## config.mk

```make
export PLATFORM = asap7
export DESIGN_NAME = camera_scroll
export DESIGN_NICKNAME = d
export VERILOG_FILES = /design/src/rtl/camera_scroll.sv
export SDC_FILE = /design/constraint.sdc
export NUM_CORES = 1
export LEC_CHECK = 0
export BUFFER_PORTS_ARGS = -buffer_cell BUFx2_ASAP7_75t_R
export CAP_MARGIN = 20
export CORE_MARGIN = 1.2
export CORE_UTILIZATION = 51
export CORNER = BC
export CTS_CLUSTER_DIAMETER = 8
export DETAILED_ROUTE_END_ITERATION = 12
export PLACE_DENSITY = 0.73
export SETUP_SLACK_MARGIN = 40.0
export SLEW_MARGIN = 20
export SYNTH_ARGS = -nofsm -noshare
export SYNTH_HDL_FRONTEND = slang
export SYNTH_SLANG_ARGS = --single-unit
```

## constraint.sdc

```tcl
# times in ps, capacitances in fF
create_clock -name clk -period 554 [get_ports clk]
set_input_delay 27.7 -clock clk [delete_from_list [all_inputs] [get_ports clk]]
set_output_delay 27.7 -clock clk [all_outputs]
set_load 0.5 [all_outputs]
```

## src/rtl/camera_scroll.sv

```systemverilog
`timescale 1ns/1ps
// Per-frame camera stage: snapshots Mario, advances a right-only scroll offset
// and emits screen-relative sprite coordinates. Optional macro: CAMERA_SMOOTH_EN.
module camera_scroll #(
    parameter logic [10:0] PUSH_X      = 11'd480,
    parameter logic [10:0] MAX_VIEW_X  = 11'd1024,
    parameter logic [10:0] SCROLL_STEP = 11'd8
) (
    input  logic        clk,
    input  logic        rst,
    input  logic        frame_tick,
    input  logic [10:0] mario_x,
    input  logic [9:0]  mario_y,
    input  logic [5:0]  mario_id,
    output logic [10:0] view_x,
    output logic [10:0] mario_sx,
    output logic [9:0]  mario_sy,
    output logic [5:0]  mario_sid,
    output logic        left_block,
    output logic        snap_valid
);

    localparam int unsigned XW  = 11;
    localparam int unsigned YW  = 10;
    localparam int unsigned IDW = 6;
    localparam int unsigned SW  = 12;

    typedef enum logic [1:0] {IDLE, CALC, COMMIT} state_e;

    state_e          state_q, state_d;
    logic [XW-1:0]   snap_x_q, snap_x_d;
    logic [YW-1:0]   snap_y_q, snap_y_d;
    logic [IDW-1:0]  snap_id_q, snap_id_d;
    logic [XW-1:0]   step_q, step_d;
    logic [XW-1:0]   view_x_q, view_x_d;
    logic [XW-1:0]   mario_sx_q, mario_sx_d;
    logic [YW-1:0]   mario_sy_q, mario_sy_d;
    logic [IDW-1:0]  mario_sid_q, mario_sid_d;
    logic            left_block_q, left_block_d;
    logic            snap_valid_q, snap_valid_d;

    logic [SW-1:0]   push_lim, target, step_w, new_view, snap_x_w;

    always_ff @(posedge clk or negedge rst) begin
        if (!rst) begin
            state_q      <= IDLE;
            snap_x_q     <= '0;
            snap_y_q     <= '0;
            snap_id_q    <= '0;
            step_q       <= '0;
            view_x_q     <= '0;
            mario_sx_q   <= '0;
            mario_sy_q   <= '0;
            mario_sid_q  <= IDW'(32);
            left_block_q <= 1'b0;
            snap_valid_q <= 1'b0;
        end else begin
            state_q      <= state_d;
            snap_x_q     <= snap_x_d;
            snap_y_q     <= snap_y_d;
            snap_id_q    <= snap_id_d;
            step_q       <= step_d;
            view_x_q     <= view_x_d;
            mario_sx_q   <= mario_sx_d;
            mario_sy_q   <= mario_sy_d;
            mario_sid_q  <= mario_sid_d;
            left_block_q <= left_block_d;
            snap_valid_q <= snap_valid_d;
        end
    end

    // Next-state and datapath; all sums are 12 bits so nothing wraps near 2047
    always_comb begin
        state_d      = state_q;
        snap_x_d     = snap_x_q;
        snap_y_d     = snap_y_q;
        snap_id_d    = snap_id_q;
        step_d       = step_q;
        view_x_d     = view_x_q;
        mario_sx_d   = mario_sx_q;
        mario_sy_d   = mario_sy_q;
        mario_sid_d  = mario_sid_q;
        left_block_d = left_block_q;
        snap_valid_d = 1'b0;

        snap_x_w = {1'b0, snap_x_q};
        push_lim = {1'b0, view_x_q} + {1'b0, PUSH_X};
        target   = (snap_x_w > push_lim) ? (snap_x_w - {1'b0, PUSH_X}) : {1'b0, view_x_q};
        if (target > {1'b0, MAX_VIEW_X}) begin
            target = {1'b0, MAX_VIEW_X};
        end
        // target never falls below view_x, so the step cannot go negative
        step_w = target - {1'b0, view_x_q};
`ifdef CAMERA_SMOOTH_EN
        if (step_w > {1'b0, SCROLL_STEP}) begin
            step_w = {1'b0, SCROLL_STEP};
        end
`endif
        new_view = {1'b0, view_x_q} + {1'b0, step_q};

        case (state_q)
            IDLE: begin
                if (frame_tick) begin
                    snap_x_d  = mario_x;
                    snap_y_d  = mario_y;
                    snap_id_d = mario_id;
                    state_d   = CALC;
                end
            end
            CALC: begin
                step_d  = XW'(step_w);
                state_d = COMMIT;
            end
            COMMIT: begin
                view_x_d     = XW'(new_view);
                mario_sx_d   = (snap_x_w >= new_view) ? XW'(snap_x_w - new_view) : '0;
                left_block_d = (snap_x_w <= new_view);
                mario_sy_d   = snap_y_q;
                mario_sid_d  = snap_id_q;
                snap_valid_d = 1'b1;
                state_d      = IDLE;
            end
            default: state_d = IDLE;
        endcase
    end

    assign view_x     = view_x_q;
    assign mario_sx   = mario_sx_q;
    assign mario_sy   = mario_sy_q;
    assign mario_sid  = mario_sid_q;
    assign left_block = left_block_q;
    assign snap_valid = snap_valid_q;

endmodule

```

# Word-level counts from Yosys, hierarchy flattened
# Cells that the tools add are included.
# totals
inputBits,30
out_inout_bits,40
elab_cells,31
reg_bits,80
# op_classes
n_lt_le_gt_ge,4
eq_ne,3
mux,6
addsub,5
n_reduce_logical,2
# ops
cell,count
two-way mux 11 bit,2
subtractor 11 bit,2
adder 11 x 11 -> 12 bit,1
adder 11 x 9 -> 12 bit (second input constant),1
greater-or-equal comparator 11 x 12 -> 1 bit,1
> comparator 11 x 12 -> 1 bit,1
> comparator 12 x 11 -> 1 bit (second input constant),1
<= comparator 11 x 12 -> 1 bit,1
two-way mux 12 bit,1
subtractor 11 x 9 -> 12 bit (second input constant),1
one-hot mux 2 bit (2 select lines),1
== test 2 x 1 -> 1 bit (second input constant),1
== test 2 bit (second input constant),1
logical NOT 2 bit,1
two-way mux 2 bit,1
inequality test 2 bit (second input constant),1
AND reduction 2 bit,1
two-way mux 1 bit,1

# Depth between registers and ports, before layout
# Gate-level depths: netlist (run 1).
# depth
word_depth,6
ltp_mapped,20
ltp_nobuf,18

# Least setup slack after synthesis (run 1)
# Ideal clock, no wire load.
# synth_timing
kind,register -> register
from,"reg view_x_q[7], in the netlist view_x[7]"
to,reg step_q[6]
stages_incl_launch_ff,21
setup_time_ps,14.8
n_path_buf,2
t_required_ps,539.2
setup_slack_ps,62.5
arrival_ps,476.8
period_less_slack_ps,491.5
cell_sequence,DFFASRHQNx1 BUFx6f XOR2x2 OR5x1 AO32x1 OA211x2 AOI22x1 OAI21x1 AO21x2 AO31x2 BUFx3 NAND2x1 AO21x1 FAx1 OA211x2 MAJx2 AND2x2 AOI211x1 OR3x1 XNOR2x2 AO21x1
# synth_via
elab_chain_len,6
# synth_lines
element,line,rtl
from (decl),35,"logic [XW-1:0] view_x_q, view_x_d;"
from (signal assigned),63,view_x_q <= view_x_d;
adder 11 x 9 -> 12 bit,87,"push_lim = {1'b0, view_x_q} + {1'b0, PUSH_X};"
> comparator 11 x 12 -> 1 bit,88,"target = (snap_x_w > push_lim) ? (snap_x_w - {1'b0, PUSH_X}) : {1'b0, view_x_q};"
two-way mux 12 bit *,88,
> comparator 12 x 11 -> 1 bit,89,"if (target > {1'b0, MAX_VIEW_X}) begin"
two-way mux 11 bit *,89,
subtractor 11 bit *,93,"step_w = target - {1'b0, view_x_q};"
to (signal assigned),62,step_q <= step_d;
to (decl),34,"logic [XW-1:0] step_q, step_d;"
# Mark *: on every way between the ends. The rest lies on a longest branch, timed or not.
# A chain may end at the register's enable or synchronous reset.

# Worst setup path after layout (run 1)
# Same ends and word-level chain as after synthesis.

==> results of run 1 <==
==> synth_stat cells (3+ instances only) <==
cell | count | share of area
MAJx2 | 28 | 0.045
XNOR2x2 | 40 | 0.079
DFFASRHQNx1 | 80 | 0.37
BUFx2 | 31 | 0.028
OA211x2 | 15 | 0.022
XOR2x2 | 14 | 0.028
OAI21x1 | 9 | 0.013
INVx2 | 3 | 0.0022
AO32x1 | 3 | 0.0043
FAx1 | 9 | 0.023
OA21x2 | 35 | 0.044
OAI22x1 | 3 | 0.0054
OR3x1 | 11 | 0.012
OR2x2 | 4 | 0.0043
AO21x1 | 58 | 0.063
NAND2x1 | 40 | 0.043
AND4x1 | 11 | 0.014
AND3x1 | 11 | 0.012
INVx1 | 73 | 0.039
AOI21x1 | 3 | 0.0043
AOI221x1 | 3 | 0.0076
AOI22x1 | 4 | 0.0072
OR5x1 | 6 | 0.0087
NAND3x1 | 3 | 0.0059
AO22x1 | 10 | 0.016
AND2x2 | 23 | 0.025
NOR2x1 | 36 | 0.039
==> kinds of logic after synthesis <==
family | count (synthesis) | synth area share
other | 1 | 0.000541
flip-flops | 80 | 0.375
AND/OR/NAND/NOR | 148 | 0.168
AO/OA/AOI/OAI | 151 | 0.203
adder cells (fa/ha/maj) | 37 | 0.0681
XOR/XNOR | 55 | 0.109
buffers and inverters | 111 | 0.0754
==> state kept, by name (all words and copies together), names as in the netlist, 2 cells and up <==
name and flops:
state_q 2, snap_y_q 10, mario_sid 6, mario_sy 10, view_x 11, mario_sx 11, step_q 11, snap_id_q 6
snap_x_q 11
==> through the flow <==
step	instances	utilization	cell area, µm²	setup slack (ps)	hold slack [ps]
finish	876	0.624	97.1	51.5	2.27
global route	876	0.624	97.1	40.7	0.0289
CTS	858	0.615	95.6	47.0	0.285
detailed placement	798	0.580	90.2	35.6	38.4
global placement	798	0.580	90.2	44.3	38.4
floorplan	662	-	84.3	62.5	1.91
==> worst max-delay path: stages (launching register included) <==
cell,delay [ps]
DFFASRHQNx1,54
BUFx3,25
AND4x1,36
XNOR2x2,28
AO21x1,17
OAI21x1,16
AOI22x1,24
OA211x2,30
AO21x2,25
AO31x2,23
AO21x1,19
INVx1,11
FAx1,24
OA211x2,39
MAJx2,19
AND2x2,16
AOI211x1,10
OR3x1,26
XNOR2x2,27
AO21x1,13
==> cell type report <==
| class | instances | area share |
|---|---|---|
| multi-input combinational | 391 | 0.457 |
| sequential | 80 | 0.312 |
| timing repair buffer | 141 | 0.110 |
| tie | 80 | 0.0360 |
| inverter | 76 | 0.0348 |
| tap | 92 | 0.0276 |
| clock buffer | 10 | 0.0119 |
| clock inverter | 6 | 0.0102 |
==> cell usage in the layout, fill, tap and decap left out, types with 2 or more instances in the layout <==
| master | synthesis | layout |
|---|---|---|
| AO31x2 | 2 | 2 |
| AND4x1 | 11 | 11 |
| BUFx2 | 31 | 119 |
| OAI21x1 | 9 | 9 |
| XOR2x2 | 14 | 14 |
| AO221x1 | 2 | 2 |
| OAI22x1 | 3 | 3 |
| FAx1 | 9 | 9 |
| TIEHIx1 | 1 | 80 |
| INVx1 | 73 | 72 |
| BUFx4 | 0 | 9 |
| AND2x2 | 23 | 23 |
| OR5x1 | 6 | 6 |
| NAND2x1 | 40 | 40 |
| AO32x1 | 3 | 3 |
| DFFASRHQNx1 | 80 | 80 |
| OA211x2 | 15 | 15 |
| AO21x1 | 58 | 58 |
| AOI221x1 | 3 | 3 |
| MAJx2 | 28 | 28 |
| OA21x2 | 35 | 35 |
| OR3x1 | 11 | 11 |
| AO22x1 | 10 | 10 |
| AOI211x1 | 2 | 2 |
| NAND3x1 | 3 | 3 |
| AOI21x1 | 3 | 3 |
| CKINVDCx5p33 | 0 | 2 |
| INVx2 | 3 | 4 |
| NOR2x1 | 36 | 36 |
| AOI22x1 | 4 | 4 |
| OR2x2 | 4 | 4 |
| BUFx3 | 1 | 21 |
| AND3x1 | 11 | 11 |
| INVx4 | 0 | 2 |
| XNOR2x2 | 40 | 40 |
==> timing repair <==
action	4_1_cts	5_1_grt
gates resized for setup	0	1
endpoints found under the hold margin	50	12
setup buffers	6	6
pin swaps	3	1
hold buffers	38	12
endpoints found under the setup margin	7	10
==> final timing paths <==
path | start | end | cells after the start
max in group asynchronous | rst | mario_sx[2] | 4
worst min register to register | mario_sx[2] | mario_sx[2] | 1
worst max register to register | view_x[7] | step_q[6] | 19
min in group asynchronous | rst | view_x[5] | 3
worst min-delay path | mario_y[1] | snap_y_q[1] | 3
worst max-delay path | view_x[7] | step_q[6] | 19
==> metal layers <==
layer / share of wire / global-route usage
M7: 0 / 0
M3: 0.52 / 0.195
M5: 0.034 / 0.0303
M4: 0.085 / 0.0249
M6: 0 / 0
M2: 0.36 / 0.205
==> flow_summary.json, run 1 <==
{
  "setup.worst_path.start_class": "flip-flop",
  "detailroute.wirelength.m4_um": 146,
  "seq_area_um2": 30.3,
  "place.detailed.hpwl_um": 1270,
  "syn-cell-area_um2": 80.9,
  "cts_num_sinks": 80,
  "coreArea_um2": 156,
  "globalRoute.totalOverflow": 0,
  "run_status": "finished clean",
  "start_util": 0.520,
  "overall_die_width_um": 15.0,
  "tightest_slew_ps": 158,
  "postSynthRegisterBits": 80,
  "post-route-min-period_ps": 502,
  "wl_m3_um": 896,
  "worst_setup_hold_path_clk_slew_ps": 21,
  "synth_cells": 583,
  "number_of_nets_with_antenna_violations_after_detailed_routing": 0,
  "timing.max_cap.violations": 0,
  "clockBufferDepth": 2,
  "rsz_0062_raised_after_global_routing": "no",
  "worst_clk_skew_ps": 3.17,
  "synth_async_sr_flop_share": 1.00,
  "syn_area_per_cell_um2": 0.139,
  "die-area_um2": 225,
  "fillers": 829,
  "floorplan.die.height_um": 15.0,
  "detailroute.via_count": 6084,
  "iteration_0_drc_count_of_the_detailed_router": 213,
  "grt_max_degree": 57,
  "cts_tree": "built",
  "worst_skew_pair.late_latency_ps": 49,
  "insertedDiodeCount": 0,
  "grt_use_total": 0.0936,
  "routedWlPerCell_um": 1.97,
  "fin_crit_sh": 0.907,
  "required_ps": 589,
  "synth.yosys.seq_area_share": 0.375,
  "route.final.wire_length_um": 1730,
  "criticalPathCategory": "reg2reg",
  "top_level_ports": 70,
  "setup-tns-final_ps": 0,
  "clock.fmax_mhz": 1990,
  "critPathMaxFanout": 9,
  "final_hold_viol_count": 0,
  "max-slew-margin-rel": 0.508,
  "vias_per_cell": 6.95,
  "rows": 46,
  "netlist-cell-type-count": 40,
  "syn2layout_area_growth_pct": 20.1,
  "clk_root_buffer_cell": "BUFx4",
  "area_used_by_multi_input_combinational_logic_um2": 44.4,
  "timing.critical_path.arrival_ps": 538,
  "timing.reg2reg.setup_slack_ps": 52,
  "layout.nets": 818,
  "finalMaxSlewViolations": 0,
  "detail_route.first_pass.iterations": 4,
  "end_kind": "flip-flop",
  "m2Wirelength_um": 625,
  "setup_viol_count_final": 0,
  "ys.warnings.count": 1,
  "drt_drc_violations_left": 0,
  "hold_path.class": "in2reg",
  "numCtsBuffers": 9,
  "grt_pass1_wl_um": 2740,
  "grt_pass1_vias": 5492,
  "h-tree-depth": 3,
  "finalWeightedCongestion": 0.585,
  "ys_dominant_reg_cell": "DFFASRHQNx1",
  "final_layout_size_suffix_gt1_frac": 0.413,
  "portBuffers": 69
}
Power of run 1 is not shown: default switching activity piles up to over one toggle a cycle in this logic, so the estimate is an artifact.
==> run 2, diff against run 1 <==
--- a/config.mk
+++ b/config.mk
@@ -7,12 +7,15 @@
 export LEC_CHECK = 0
 export BUFFER_PORTS_ARGS = -buffer_cell BUFx2_ASAP7_75t_R
 export CAP_MARGIN = 20
+export CELL_PAD_IN_SITES_DETAIL_PLACEMENT = 1
+export CELL_PAD_IN_SITES_GLOBAL_PLACEMENT = 2
 export CORE_MARGIN = 1.2
-export CORE_UTILIZATION = 51
+export CORE_UTILIZATION = 40
 export CORNER = BC
 export CTS_CLUSTER_DIAMETER = 8
 export DETAILED_ROUTE_END_ITERATION = 12
-export PLACE_DENSITY = 0.73
+export HOLD_SLACK_MARGIN = 10.0
+export PLACE_DENSITY_LB_ADDON = 0.1
 export SETUP_SLACK_MARGIN = 40.0
 export SLEW_MARGIN = 20
 export SYNTH_ARGS = -nofsm -noshare
==> run 2 against run 1 <==
Against the previous run:
- cell count is 3.5% higher
- register-to-register slack lost 4 ps
- non-clock buffer count increased by 19
- critical path depth increased by 1
- fmax down 0.70%
- sequential share of layout area down 0.69 points
- hold slack better by 10 ps
- die area up 23%
- wire length grew 12%
- critical endpoint unchanged
- largest cell class unchanged
==> flow_summary.json, run 2 (same netlist as run 1, synthesis figures left out) <==
{
  "clockBufferDepth": 2,
  "worst_clk_skew_ps": 3.33,
  "tightest_slew_ps": 192,
  "m2Wirelength_um": 781,
  "setup-tns-final_ps": 0,
  "timing.max_cap.violations": 0,
  "max-slew-margin-rel": 0.399,
  "finalMaxSlewViolations": 0,
  "top_level_ports": 70,
  "die-area_um2": 276,
  "routedWlPerCell_um": 2.13,
  "iteration_0_drc_count_of_the_detailed_router": 102,
  "overall_die_width_um": 16.6,
  "detail_route.first_pass.iterations": 4,
  "syn2layout_area_growth_pct": 22.8,
  "critPathMaxFanout": 9,
  "number_of_nets_with_antenna_violations_after_detailed_routing": 0,
  "wl_m3_um": 979,
  "timing.reg2reg.setup_slack_ps": 48,
  "grt_max_degree": 59,
  "run_status": "finished clean",
  "clk_root_buffer_cell": "BUFx4",
  "grt_pass1_wl_um": 3040,
  "finalWorstSetupSlack_ps": 48.0,
  "worst_setup_hold_path_clk_slew_ps": 22,
  "final_layout_size_suffix_gt1_frac": 0.428,
  "clock.fmax_mhz": 1980,
  "fillers": 1394,
  "rsz_0062_raised_after_global_routing": "yes",
  "placement_setup_slack_ps": 29.0,
  "layout_commonest_cell": "BUFx2",
  "holdPathEnd": "snap_x_q[2]",
  "grt_use_total": 0.0849,
  "cts_tree": "built",
  "final_cell_mix": "126 x BUFx2, 80 x DFFASRHQNx1, 80 x TIEHIx1, 71 x INVx1, 58 x AO21x1",
  "worst_r2r_endpoint": "step_q[6]",
  "detailroute.via_count": 6048,
  "floorplan.die.height_um": 16.6,
  "worstHoldStart": "mario_x[2]",
  "timing.critical_path.arrival_ps": 543,
  "setup.worst_path.start_class": "flip-flop",
  "portBuffers": 69,
  "worstSetupStartpoint": "view_x[7]",
  "setup_viol_count_final": 0,
  "route.final.wire_length_um": 1930,
  "numCtsBuffers": 9,
  "end_kind": "flip-flop",
  "required_ps": 591,
  "fin_crit_sh": 0.913,
  "finalWeightedCongestion": 0.572,
  "post-route-util": 0.500,
  "coreArea_um2": 199,
  "rows": 52,
  "grt_pass1_vias": 5902,
  "cts_num_sinks": 80,
  "reg2reg_from": "view_x[7]",
  "layout.nets": 837,
  "worst_skew_pair.late_latency_ps": 49,
  "hold_critical_path_depth": 4,
  "number_of_cells_on_the_worst_reg_to_reg_path": 20,
  "post-route-min-period_ps": 506,
  "place.detailed.hpwl_um": 1440,
  "criticalPathCategory": "reg2reg",
  "h-tree-depth": 3,
  "final_hold_viol_count": 0,
  "detailroute.wirelength.m4_um": 119,
  "globalRoute.totalOverflow": 0,
  "drt_drc_violations_left": 0,
  "hold_path.class": "in2reg",
  "vias_per_cell": 6.67,
  "insertedDiodeCount": 0,
  "start_util": 0.407
}
## run 2: what timing repair did
action / CTS / global route
endpoints found under the hold margin: 27 / 3
resized for setup: 1 / 1
setup buffers: 6 / 13
hold buffers: 54 / 3
pin swaps: 2 / 2
setup endpoints to repair: 9 / 12
## run 2: cell type report
class	instances	area [µm²]	area share
Clock buffer	10	1.09	0.0110
Multi-Input combinational cell	391	44.4	0.447
Tap cell	104	3.03	0.0305
Inverter	76	3.40	0.0342
Timing Repair Buffer	160	12.5	0.126
Tie cell	80	3.50	0.0352
Sequential cell	80	30.3	0.305
Clock inverter	6	1.04	0.0104
## run 2: metrics by stage
step	hold WS (ps)	instance area [µm²]	cells
3_5_place_dp	39.6	90.8	813
2_1_floorplan	1.91	84.3	662
3_3_place_gp	38.3	90.8	813
4_1_cts	10.2	97.5	889
6_report	12.8	99.3	907
5_1_grt	10.0	99.3	907
## run 2: how the worst max path moves through the flow
stage | endpoint | slack [ps]
after floorplan | step_q[6] | 62
after global placement | mario_sx[9] | 40
after detailed placement | mario_sx[9] | 29
after CTS | step_q[6] | 42
after global routing | step_q[6] | 34
final | step_q[6] | 48
## run 2: layer usage
layer,vias to the layer above,track usage,part of all wire
M7,-,0,0
M6,0,0,0
M5,0,0.0183,0.025
M4,49,0.0222,0.062
M3,241,0.179,0.51
M2,3482,0.192,0.40
M1,2276,-,-
## run 2: worst max-delay path, stage by stage, from the launching register on
cell	delay [ps]
DFFASRHQNx1	59
BUFx3	25
INVx2	16
OR5x1	29
OA211x2	29
MAJx2	22
NOR2x1	25
OAI21x1	21
BUFx3	20
AO21x1	16
AO31x2	20
AO21x1	20
INVx1	12
FAx1	25
OA211x2	38
MAJx2	20
AND2x2	16
AOI211x1	10
OR3x1	25
XNOR2x2	26
AO21x1	13
Power of run 2 is left out for the same reason.
==> run 3, diff against run 2 <==
--- a/config.mk
+++ b/config.mk
@@ -10,12 +10,13 @@
 export CELL_PAD_IN_SITES_DETAIL_PLACEMENT = 1
 export CELL_PAD_IN_SITES_GLOBAL_PLACEMENT = 2
 export CORE_MARGIN = 1.2
-export CORE_UTILIZATION = 40
+export CORE_UTILIZATION = 36
 export CORNER = BC
 export CTS_CLUSTER_DIAMETER = 8
 export DETAILED_ROUTE_END_ITERATION = 12
 export HOLD_SLACK_MARGIN = 10.0
 export PLACE_DENSITY_LB_ADDON = 0.1
+export REMOVE_ABC_BUFFERS = 1
 export SETUP_SLACK_MARGIN = 40.0
 export SLEW_MARGIN = 20
 export SYNTH_ARGS = -nofsm -noshare
==> run 3 against run 2 <==
Against the previous run:
- die area rose by 9.5%
- register-to-register slack improved by 10 ps
- critical path depth fell by 1
- via count fell by 0.25%
- worst setup slack improved by 10 ps
- global-route usage fell by 0.54 points
==> flow_summary.json, run 3 (same netlist as run 1, synthesis figures left out) <==
{
  "hold_path.class": "in2async",
  "place.detailed.hpwl_um": 1420,
  "grt_pass1_vias": 5880,
  "grt_max_degree": 56,
  "setup_viol_count_final": 0,
  "end_kind": "flip-flop",
  "critPathMaxFanout": 8,
  "placement_setup_slack_ps": 30.5,
  "routed.top_layer": "M5",
  "post-route-min-period_ps": 496,
  "detailroute.via_count": 6033,
  "floorplan.die.height_um": 17.4,
  "criticalPathCategory": "reg2reg",
  "finalWeightedCongestion": 0.588,
  "tightest_slew_ps": 215,
  "setup-tns-final_ps": 0,
  "final_cell_mix": "130 x BUFx2, 80 x DFFASRHQNx1, 80 x TIEHIx1, 72 x INVx1, 58 x AO21x1",
  "start_util": 0.372,
  "grt_pass1_wl_um": 3070,
  "finalWorstSetupSlack_ps": 58.1,
  "globalRoute.totalOverflow": 0,
  "routedWlPerCell_um": 2.14,
  "portBuffers": 69,
  "coreArea_um2": 217,
  "timing.reg2reg.setup_slack_ps": 58,
  "worst_clk_skew_ps": 4.28,
  "rsz_0062_raised_after_global_routing": "no",
  "numCtsBuffers": 9,
  "wl_m3_um": 991,
  "fin_crit_sh": 0.895,
  "syn2layout_area_growth_pct": 22.3,
  "fillers": 1479,
  "grt_use_total": 0.0795,
  "overall_die_width_um": 17.4,
  "final_layout_size_suffix_gt1_frac": 0.426,
  "rows": 54,
  "timing.max_cap.violations": 0,
  "h-tree-depth": 3,
  "required_ps": 591,
  "finalMaxSlewViolations": 0,
  "layout.nets": 834,
  "final_hold_viol_count": 0,
  "cts_tree": "built",
  "vias_per_cell": 6.64,
  "drt_drc_violations_left": 0,
  "top_level_ports": 70,
  "worst_skew_pair.late_latency_ps": 50,
  "worst_setup_hold_path_clk_slew_ps": 22,
  "m2Wirelength_um": 814,
  "iteration_0_drc_count_of_the_detailed_router": 74,
  "final_cells": 908,
  "clk_root_buffer_cell": "BUFx4",
  "die-area_um2": 302,
  "clockBufferDepth": 2,
  "number_of_nets_with_antenna_violations_after_detailed_routing": 0,
  "final.hold.worst_slack_ps": 10.7,
  "detailroute.wirelength.m4_um": 90,
  "placed_cells_incl_taps": 815,
  "detail_route.first_pass.iterations": 4,
  "clock.fmax_mhz": 2020,
  "insertedDiodeCount": 0,
  "max-slew-margin-rel": 0.329,
  "cts_num_sinks": 80,
  "route.final.wire_length_um": 1950,
  "layout_commonest_cell": "BUFx2",
  "run_status": "finished clean",
  "setup.worst_path.start_class": "flip-flop",
  "timing.critical_path.arrival_ps": 533
}
[run 3: cell count changes in the layout (fill, tap and decap cells not counted), sizes merged]
cell / delta
BUF: -3
[run 3: critical path, stage by stage (launching register included)]
cell	delay, ps
DFFASRHQNx1	62
BUFx3	26
OR5x1	35
AO32x1	23
OA211x2	28
AOI22x1	26
OAI21x1	20
BUFx6f	19
AO21x1	17
AO31x2	19
AO21x1	19
INVx1	12
FAx1	24
OA211x2	38
MAJx2	20
AND2x2	16
AOI211x1	11
OR3x1	25
XNOR2x2	26
AO21x1	13
[run 3: path summary, 6_finish.rpt]
path,cells past startpoint,end,start
worst max-delay path,19,step_q[6],view_x[6]
worst min-delay path,2,mario_sy[8],rst
worst max register to register,19,step_q[6],view_x[6]
worst min register to register,1,mario_sx[10],mario_sx[10]
max in group asynchronous,3,mario_sid[5],rst
min in group clk,4,snap_id_q[2],mario_id[2]
[run 3: area by class of cell]
class / instances / area [µm²] / area share
clock buffers: 10 / 1.09 / 0.0111
tie cells: 80 / 3.50 / 0.0354
flip-flops and latches: 80 / 30.3 / 0.307
well taps: 108 / 3.15 / 0.0318
inverters: 76 / 3.38 / 0.0342
multi-input cells: 391 / 44.4 / 0.449
repair buffers: 157 / 12.0 / 0.121
clock inverters: 6 / 1.04 / 0.0105
[run 3: stage by stage]
step                utilization  cell area (µm²)
floorplan                     -             81.6
global route              0.455             98.9
CTS                       0.448             97.4
finish                    0.455             98.9
global placement          0.418             90.8
detailed placement        0.418             90.8
[run 3: layer usage]
metal  up-vias  GRT usage
M7           -          0
M6           0          0
M5           0     0.0175
M4          50     0.0185
M3         211      0.167
M2        3502      0.182
M1        2270          -
[run 3: timing repair]
item / CTS / global route
hold buffers: 57 / 4
setup buffers: 4 / 12
gates resized for setup: 0 / 1
setup endpoints to repair: 7 / 11
hold endpoints to repair: 58 / 4
pin swaps: 3 / 1
Power of run 3 is left out for the same reason.
